## src/rtl/add_mode_defs.sv

```systemverilog
// Lab-wide add/subtract mode encodings shared with the multiplier labs.
// Guarded so it may be both compiled standalone and included.
`ifndef ADD_MODE_DEFS_SV
`define ADD_MODE_DEFS_SV
`define ADD_MODE_ADD 1'b0
`define ADD_MODE_SUB 1'b1
`endif

```

## src/rtl/pipelined_nbit_adder_pkg.sv

```systemverilog
// Shared constants for the pipelined adder/subtractor.
// Mode values match the lab-wide ADD_MODE_ADD / ADD_MODE_SUB encodings.
package pipelined_nbit_adder_pkg;
    localparam logic ADD_MODE_ADD = 1'b0;
    localparam logic ADD_MODE_SUB = 1'b1;
endpackage

```

## src/rtl/pipelined_nbit_adder_slice.sv

```systemverilog
// Ripple-carry slice built from full_adder cells; exposes the carry into its MSB.
// Latency: combinational.
// Backpressure: none (pure datapath).
module full_adder (
    input  logic a,
    input  logic b,
    input  logic ci,
    output logic s,
    output logic co
);
    assign s  = a ^ b ^ ci;
    assign co = (a & b) | (ci & (a ^ b));
endmodule

module adder_slice #(
    parameter int SLICE = 4
) (
    input  logic [SLICE-1:0] a,
    input  logic [SLICE-1:0] b,
    input  logic             cin,
    output logic [SLICE-1:0] s,
    output logic             cout,
    output logic             c_msb_in
);
    logic [SLICE:0] c;

    assign c[0] = cin;

    for (genvar i = 0; i < SLICE; i++) begin : g_fa
        full_adder u_fa (
            .a  (a[i]),
            .b  (b[i]),
            .ci (c[i]),
            .s  (s[i]),
            .co (c[i+1])
        );
    end

    assign cout     = c[SLICE];
    assign c_msb_in = c[SLICE-1];
endmodule

```

## src/rtl/pipelined_nbit_adder.sv

```systemverilog
// Pipelined ripple-carry adder/subtractor, one carry register per slice stage.
// Latency: STAGES cycles of advance; one result per cycle.
// Backpressure: whole pipe (bubbles included) freezes while out_valid & !out_ready.
module pipelined_nbit_adder
    import pipelined_nbit_adder_pkg::*;
#(
    parameter int WIDTH  = 16,
    parameter int STAGES = 4
) (
    input  logic             clk,
    input  logic             rst,
    input  logic             in_valid,
    output logic             in_ready,
    input  logic [WIDTH-1:0] in1,
    input  logic [WIDTH-1:0] in2,
    input  logic             cin,
    input  logic             sub,
    output logic             out_valid,
    input  logic             out_ready,
    output logic [WIDTH-1:0] sum,
    output logic             cout,
    output logic             ovf
);
    localparam int SLICE = WIDTH / STAGES;

    logic             adv;
    logic [WIDTH-1:0] b_eff;
    logic             c0;
    logic             ovf_q;

    assign adv      = !out_valid || out_ready;
    assign in_ready = adv;
    assign b_eff    = (sub == ADD_MODE_SUB) ? ~in2 : in2;
    assign c0       = (sub == ADD_MODE_SUB) ? 1'b1 : cin;

    for (genvar k = 0; k < STAGES; k++) begin : g_stage
        // Operand bits not yet consumed when they reach stage k.
        localparam int REM = WIDTH - k * SLICE;

        logic [REM-1:0]         a_src;
        logic [REM-1:0]         b_src;
        logic                   c_src;
        logic                   v_src;
        logic [SLICE-1:0]       s;
        logic                   c_out;
        logic                   msb_carry;
        logic [(k+1)*SLICE-1:0] sum_d;
        logic [(k+1)*SLICE-1:0] sum_q;
        logic                   valid_q;
        logic                   carry_q;

        if (k == 0) begin : g_src
            assign a_src = in1;
            assign b_src = b_eff;
            assign c_src = c0;
            assign v_src = in_valid;
            assign sum_d = s;
        end else begin : g_src
            assign a_src = g_stage[k-1].g_hi.a_hi_q;
            assign b_src = g_stage[k-1].g_hi.b_hi_q;
            assign c_src = g_stage[k-1].carry_q;
            assign v_src = g_stage[k-1].valid_q;
            assign sum_d = {s, g_stage[k-1].sum_q};
        end

        adder_slice #(.SLICE(SLICE)) u_slice (
            .a        (a_src[SLICE-1:0]),
            .b        (b_src[SLICE-1:0]),
            .cin      (c_src),
            .s        (s),
            .cout     (c_out),
            .c_msb_in (msb_carry)
        );

        always_ff @(posedge clk) begin
            if (rst) begin
                valid_q <= 1'b0;
                carry_q <= 1'b0;
                sum_q   <= '0;
            end else if (adv) begin
                valid_q <= v_src;
                carry_q <= c_out;
                sum_q   <= sum_d;
            end
        end

        // Upper operand slices travel alongside the carry until their stage.
        if (k < STAGES - 1) begin : g_hi
            logic [REM-SLICE-1:0] a_hi_q;
            logic [REM-SLICE-1:0] b_hi_q;
            logic                 msb_carry_unused;

            assign msb_carry_unused = msb_carry;

            always_ff @(posedge clk) begin
                if (rst) begin
                    a_hi_q <= '0;
                    b_hi_q <= '0;
                end else if (adv) begin
                    a_hi_q <= a_src[REM-1:SLICE];
                    b_hi_q <= b_src[REM-1:SLICE];
                end
            end
        end
    end

    always_ff @(posedge clk) begin
        if (rst) begin
            ovf_q <= 1'b0;
        end else if (adv) begin
            ovf_q <= g_stage[STAGES-1].msb_carry ^ g_stage[STAGES-1].c_out;
        end
    end

    assign out_valid = g_stage[STAGES-1].valid_q;
    assign sum       = g_stage[STAGES-1].sum_q;
    assign cout      = g_stage[STAGES-1].carry_q;
    assign ovf       = ovf_q;
endmodule

```

## config.mk

```make
export PLATFORM = asap7
export DESIGN_NAME = pipelined_nbit_adder
export DESIGN_NICKNAME = d
export VERILOG_FILES = /design/src/rtl/add_mode_defs.sv /design/src/rtl/pipelined_nbit_adder_pkg.sv /design/src/rtl/pipelined_nbit_adder_slice.sv /design/src/rtl/pipelined_nbit_adder.sv
export SDC_FILE = /design/constraint.sdc
export NUM_CORES = 1
export LEC_CHECK = 0
export BUFFER_PORTS_ARGS = -buffer_cell BUFx2_ASAP7_75t_R
export CORE_UTILIZATION = 58
export CORNER = BC
export CTS_CLUSTER_DIAMETER = 30
export DETAILED_ROUTE_END_ITERATION = 16
export PLACE_DENSITY = 0.81
export SLEW_MARGIN = 25
export SYNTH_ARGS = -nofsm -noshare
export SYNTH_HDL_FRONTEND = slang
export SYNTH_SLANG_ARGS = --single-unit
```

## constraint.sdc

```tcl
# times in ps, capacitances in fF
create_clock -name clk -period 269 [get_ports clk]
set_input_delay 40.35 -clock clk [delete_from_list [all_inputs] [get_ports clk]]
set_output_delay 40.35 -clock clk [all_outputs]
set_load 5 [all_outputs]
```

==> out/metrics.yaml, run 1 <==
run_status:
  outcome: "finished clean"
worst_setup_path:
  rrSetupSlack_ps: 29
  crit_path_end_kind: "flip-flop"
  reg2reg_depth: 10
  path_max_fanout: 2
  crit_type: "flip-flop to flip-flop"
  worstPathArrival_ps: 281
  timing.rr.start: "g_stage[2].carry_q"
  cp_data_required_time_ps: 310
  r2r_end: "sum[15]"
  worstSetupStartpointType: "flip-flop"
final_layout:
  final_layout_size_suffix_gt1_share_pct: 43.2
  fin_nets: 540
  fill_cells: 523
  stdcell_area_sq_um: 67.3
  areaGrowthSynthToFinish_pct: 8.97
  fin_util_pct: 65.6
  final_cell_mix: "97 x DFFHQNx1, 83 x INVx1, 82 x OA211x2"
  mostFrequentLayoutCell: "DFFHQNx1"
  diodes: 0
routing:
  routed_wl_microns: 855
  vias: 3528
  routedWlPerCell_microns: 1.51
  ant_nets: 0
  vias_per_cell: 6.24
  drc: 0
  drt-initial-drc-count: 133
  firstDrtPassIters: 4
timing:
  hold_viol: 0
  finalSetupViolCount: 0
  tns_ps: 0
  whs_ps: 8.31
  relSlewSlack_pct: 39.8
  fin_crit_sh_pct: 89.2
  rsz0062_at_grt: "false"
  fin_crit_ps: 240
  timing.fmax_ghz: 4.17
  drv_slew: 0
  skew_ps: 4.07
  worstMarginPinSlew_ps: 193
synthesis:
  synth-seq-cells: 97
  syn_nets: 497
  syn_area_per_cell_sq_um: 0.139
  yosys_warnings: 1
  syn_inst: 443
  netlist_area_sq_um: 61.7
  yosys.cell_types.count: 19
  yosysSeqAreaShare_pct: 45.8
clock_tree:
  post-cts-setup-buffers: 0
  cts_resized: 0
  htree_levels: 3
  clkLatencyLatePin_ps: 49
  cts_tree: "built"
  cts_inserted_buffers: 9
  cts_root_buffer: "BUFx2"
  cts_max_path_buffers: 2
  cts_hold_buf: 1
  clk_pin_slew_ps: 32
  cts_sinks: 97
worst_hold_path:
  whs_endpoint: "g_stage[0].g_hi.a_hi_q[7]"
  min_path_type: "input port to flip-flop"
  min_from: "in1[11]"
  hold-path-cell-count: 2
global_routing:
  track_usage_pct: 7.46
  grt_pass1_wl_microns: 1490
  grt-ovfl-total: 0
  grt_pass1_vias: 3318
  grt_max_degree: 83
run:
  cap_violations: 0
die:
  core_area_sq_um: 102
  rows: 37
  ios: 58
  die_h_microns: 12.3
  die_w_microns: 12.3
  initial_core_util_pct: 60.2
  die-area_sq_um: 152
power_and_ir_drop:
  leakagePower_uw: 0.0440
  power_density_nw_per_um2: 17400
  ir_worst_vdd_mv: 5.46
place:
  place.port_buffers: 57
  gp_congestion: 0.516
  dp_hpwl_microns: 610
  dpl_cell_area_sq_um: 65.2
## power by group
part,internal [uW],switching [uW],total [uW],leakage [uW]
clock network,171,182,354,0.00162
registers,600,21.5,621,0.0157
logic,105,90.5,196,0.0267
total,876,294,1170,0.0440
## logic make-up (layout without fill, tap and decap cells)
| family | Yosys count | after routing | synth area share (%) |
|---|---|---|---|
| simple gates | 86 | 86 | 12.3 |
| compound gates | 110 | 110 | 20.1 |
| flops | 97 | 97 | 45.8 |
| fa+ha+maj | 16 | 16 | 5.29 |
| buf+inv | 117 | 165 | 12.0 |
| xor+xnor | 17 | 17 | 4.42 |
## registers in the layout, indices dropped and copies added (netlist names)
signal,flops
g_stage.sum_q,24
out_valid,1
g_stage.valid_q,3
g_stage.g_hi.a_hi_q,24
ovf,1
cout,1
g_stage.g_hi.b_hi_q,24
g_stage.carry_q,3
sum,16
## area by class of cell
class	count	area, sq um	area share, %
well taps	74	2.16	3.21
inverters	84	3.70	5.50
clock buffers	15	1.87	2.77
flip-flops and latches	97	28.3	42.0
multi-input cells	229	26.0	38.7
clock inverters	1	0.117	0.173
repair buffers	65	5.13	7.63
## cell usage after synthesis, drive strengths merged
| library cell | number | area [sq um] |
|---|---|---|
| BUF | 33 | 3.73 |
| XNOR2 | 5 | 0.802 |
| OA211 | 82 | 9.56 |
| FA | 16 | 3.27 |
| OR2 | 9 | 0.787 |
| AO21 | 4 | 0.350 |
| NOR2 | 1 | 0.146 |
| INV | 84 | 3.70 |
| XOR2 | 12 | 1.92 |
| OA21 | 19 | 1.94 |
| DFFHQN | 97 | 28.3 |
| AND2 | 2 | 0.175 |
| AOI21 | 5 | 0.583 |
| NAND2 | 74 | 6.47 |
## per-stage QoR
step	cells	power (uW)	setup WS (ps)
floorplan	443	809	8.86
global placement	548	833	31.4
detailed placement	548	837	25.9
CTS	565	1170	27.5
global route	565	1200	15.1
finish	565	1170	29.0
## metal layers
metal  vias to the layer above  wire length (microns)  track usage, %
M2                        1853                    346            17.7
M3                         170                    394            13.4
M4                          44                     70            2.43
M6                           0                      0               0
M1                        1461                      -               -
M5                           0                     43            3.39
M7                           -                      0               0
## worst max-delay path by stage
| stage | startpoint | endpoint | slack (ps) | cells past startpoint |
|---|---|---|---|---|
| 3_5_place_dp | sub | g_stage[0].sum_q[3] | 26 | 8 |
| 6_report | g_stage[2].carry_q | sum[15] | 29 | 10 |
| 4_1_cts | g_stage[2].carry_q | sum[15] | 28 | 10 |
| 5_1_grt | g_stage[2].carry_q | sum[15] | 15 | 10 |
| 3_3_place_gp | sub | g_stage[0].sum_q[3] | 31 | 8 |
| 2_1_floorplan | sub | g_stage[0].sum_q[3] | 9 | 10 |
## worst max-delay path, cell delays in order, from the launching register on
cell,delay (ps)
DFFHQNx1,41
INVx1,12
FAx1,17
INVx1,13
FAx1,17
INVx1,13
FAx1,24
INVx1,16
FAx1,43
NAND2x1,13
OA211x2,21
No activity file was read; power rests on OpenSTA's default activity.
==> run 2: changes to the inputs <==
RECOVER_POWER = 100   (was not set)
==> out/metrics.yaml, run 2 (synthesized netlist as in run 1, its figures left out) <==
run_status:
  outcome: "finished clean"
power_and_ir_drop:
  power_density_nw_per_um2: 17500
  switching_power_uw: 294
  ir_worst_vdd_mv: 5.45
  p_seq_share_pct: 53.1
  share_comb_of_total_power_pct: 16.7
  leakagePower_uw: 0.0434
  clockPowerShare_pct: 30.2
  p_int_uw: 876
  p_sw_share_pct: 25.1
routing:
  routed_wl_microns: 854
  routedWlPerCell_microns: 1.51
  vias_per_cell: 6.26
  drt-initial-drc-count: 121
  vias: 3538
  drc: 0
  firstDrtPassIters: 4
  ant_nets: 0
worst_setup_path:
  crit_family: "adder cells"
  rrSetupSlack_ps: 29
  worstPathArrival_ps: 280
  cp_data_required_time_ps: 310
  critPathMaxStageDelay_ps: 43
  path_buf_inv: 4
  crit_type: "flip-flop to flip-flop"
  crit_path_end_kind: "flip-flop"
  cp_slowest_cell: "FAx1"
  worstSetupStartpointType: "flip-flop"
  crit_chain: "INVx1 -> FAx1 -> INVx1 -> FAx1 -> INVx1 -> FAx1 -> INVx1 -> FAx1 -> NAND2x1 -> OA211x2"
  path_max_fanout: 2
timing:
  skew_ps: 3.96
  fin_crit_ps: 240
  whs_ps: 8.26
  tns_ps: 0
  fin_crit_sh_pct: 89.1
  hold_viol: 0
  rsz0062_at_grt: "false"
  relSlewSlack_pct: 41.8
  worstMarginPinSlew_ps: 186
  drv_slew: 0
  finalSetupViolCount: 0
  timing.fmax_ghz: 4.17
die:
  initial_core_util_pct: 60.2
  ios: 58
  rows: 37
  core_area_sq_um: 102
  die-area_sq_um: 152
  die_h_microns: 12.3
  die_w_microns: 12.3
final_layout:
  areaGrowthSynthToFinish_pct: 8.60
  top_regs: "g_stage.g_hi.a_hi_q x24, g_stage.g_hi.b_hi_q x24, g_stage.sum_q x24"
  fin_nets: 540
  fin_util_pct: 65.4
  final_layout_size_suffix_gt1_share_pct: 43.2
  final_cell_mix: "97 x DFFHQNx1, 83 x INVx1, 82 x OA211x2"
  diodes: 0
  mostFrequentLayoutCell: "DFFHQNx1"
clock_tree:
  clk_pin_slew_ps: 33
  cts_inserted_buffers: 9
  clkLatencyLatePin_ps: 49
  htree_levels: 3
  cts_tree: "built"
  post-cts-setup-buffers: 0
  cts_root_buffer: "BUFx2"
  cts_sinks: 97
  cts_max_path_buffers: 2
place:
  dp_hpwl_microns: 610
  place.port_buffers: 57
  gp_congestion: 0.516
global_routing:
  grt-ovfl-total: 0
  grt_max_degree: 83
  grt_pass1_vias: 3318
  track_usage_pct: 7.46
  grt_pass1_wl_microns: 1490
worst_hold_path:
  min_path_type: "input port to flip-flop"
run:
  cap_violations: 0
## run 2: changes by cell type in the layout (fill, tap and decap cells not counted)
cell / delta
BUFx2: +4
BUFx6f: -3
BUFx3: -1
## run 2: through the flow
| stage | power (uW) | instance area, sq um | worst slack, ps | instances |
|---|---|---|---|---|
| after CTS | 1170 | 67.3 | 27.5 | 565 |
| final | 1170 | 67.0 | 29.4 | 565 |
| after global placement | 833 | 65.2 | 31.4 | 548 |
| after floorplan | 809 | 61.7 | 8.86 | 443 |
| after detailed placement | 837 | 65.2 | 25.9 | 548 |
| after global routing | 1200 | 67.0 | 15.3 | 565 |
## run 2: what timing repair did
item                                   in CTS  in global routing
endpoints found under the hold margin       1                  0
resized for setup                           0                  0
hold buffers                                1                  0
## run 2: worst paths after layout
kind	to	cells after the start	start
hold reg to reg	out_valid	1	g_stage[2].valid_q
hold / removal	g_stage[0].g_hi.a_hi_q[7]	2	in1[11]
setup / recovery	sum[15]	10	g_stage[2].carry_q
setup reg to reg	sum[15]	10	g_stage[2].carry_q
## run 2: routing by layer
layer | track usage, % | vias up | wire length (microns)
M3 | 13.4 | 178 | 395
M7 | 0 | - | 0
M6 | 0 | 0 | 0
M5 | 3.39 | 0 | 44
M1 | - | 1461 | -
M4 | 2.43 | 46 | 73
M2 | 17.7 | 1853 | 340
## run 2: layout make-up
| class | count | area [sq um] |
|---|---|---|
| Tap cell | 74 | 2.16 |
| Fill cell | 525 | 35.5 |
| Multi-Input combinational cell | 229 | 26.0 |
| Clock buffer | 15 | 1.87 |
| Inverter | 84 | 3.70 |
| Sequential cell | 97 | 28.3 |
| Clock inverter | 1 | 0.117 |
| Timing Repair Buffer | 65 | 4.90 |
## run 2: power groups by stage
stage	clock [uW]	combinational, uW	sequential [uW]
2_1_floorplan	0	169	640
3_3_place_gp	0	192	641
3_5_place_dp	0	195	642
4_1_cts	355	196	622
5_1_grt	373	205	624
6_report	354	195	621
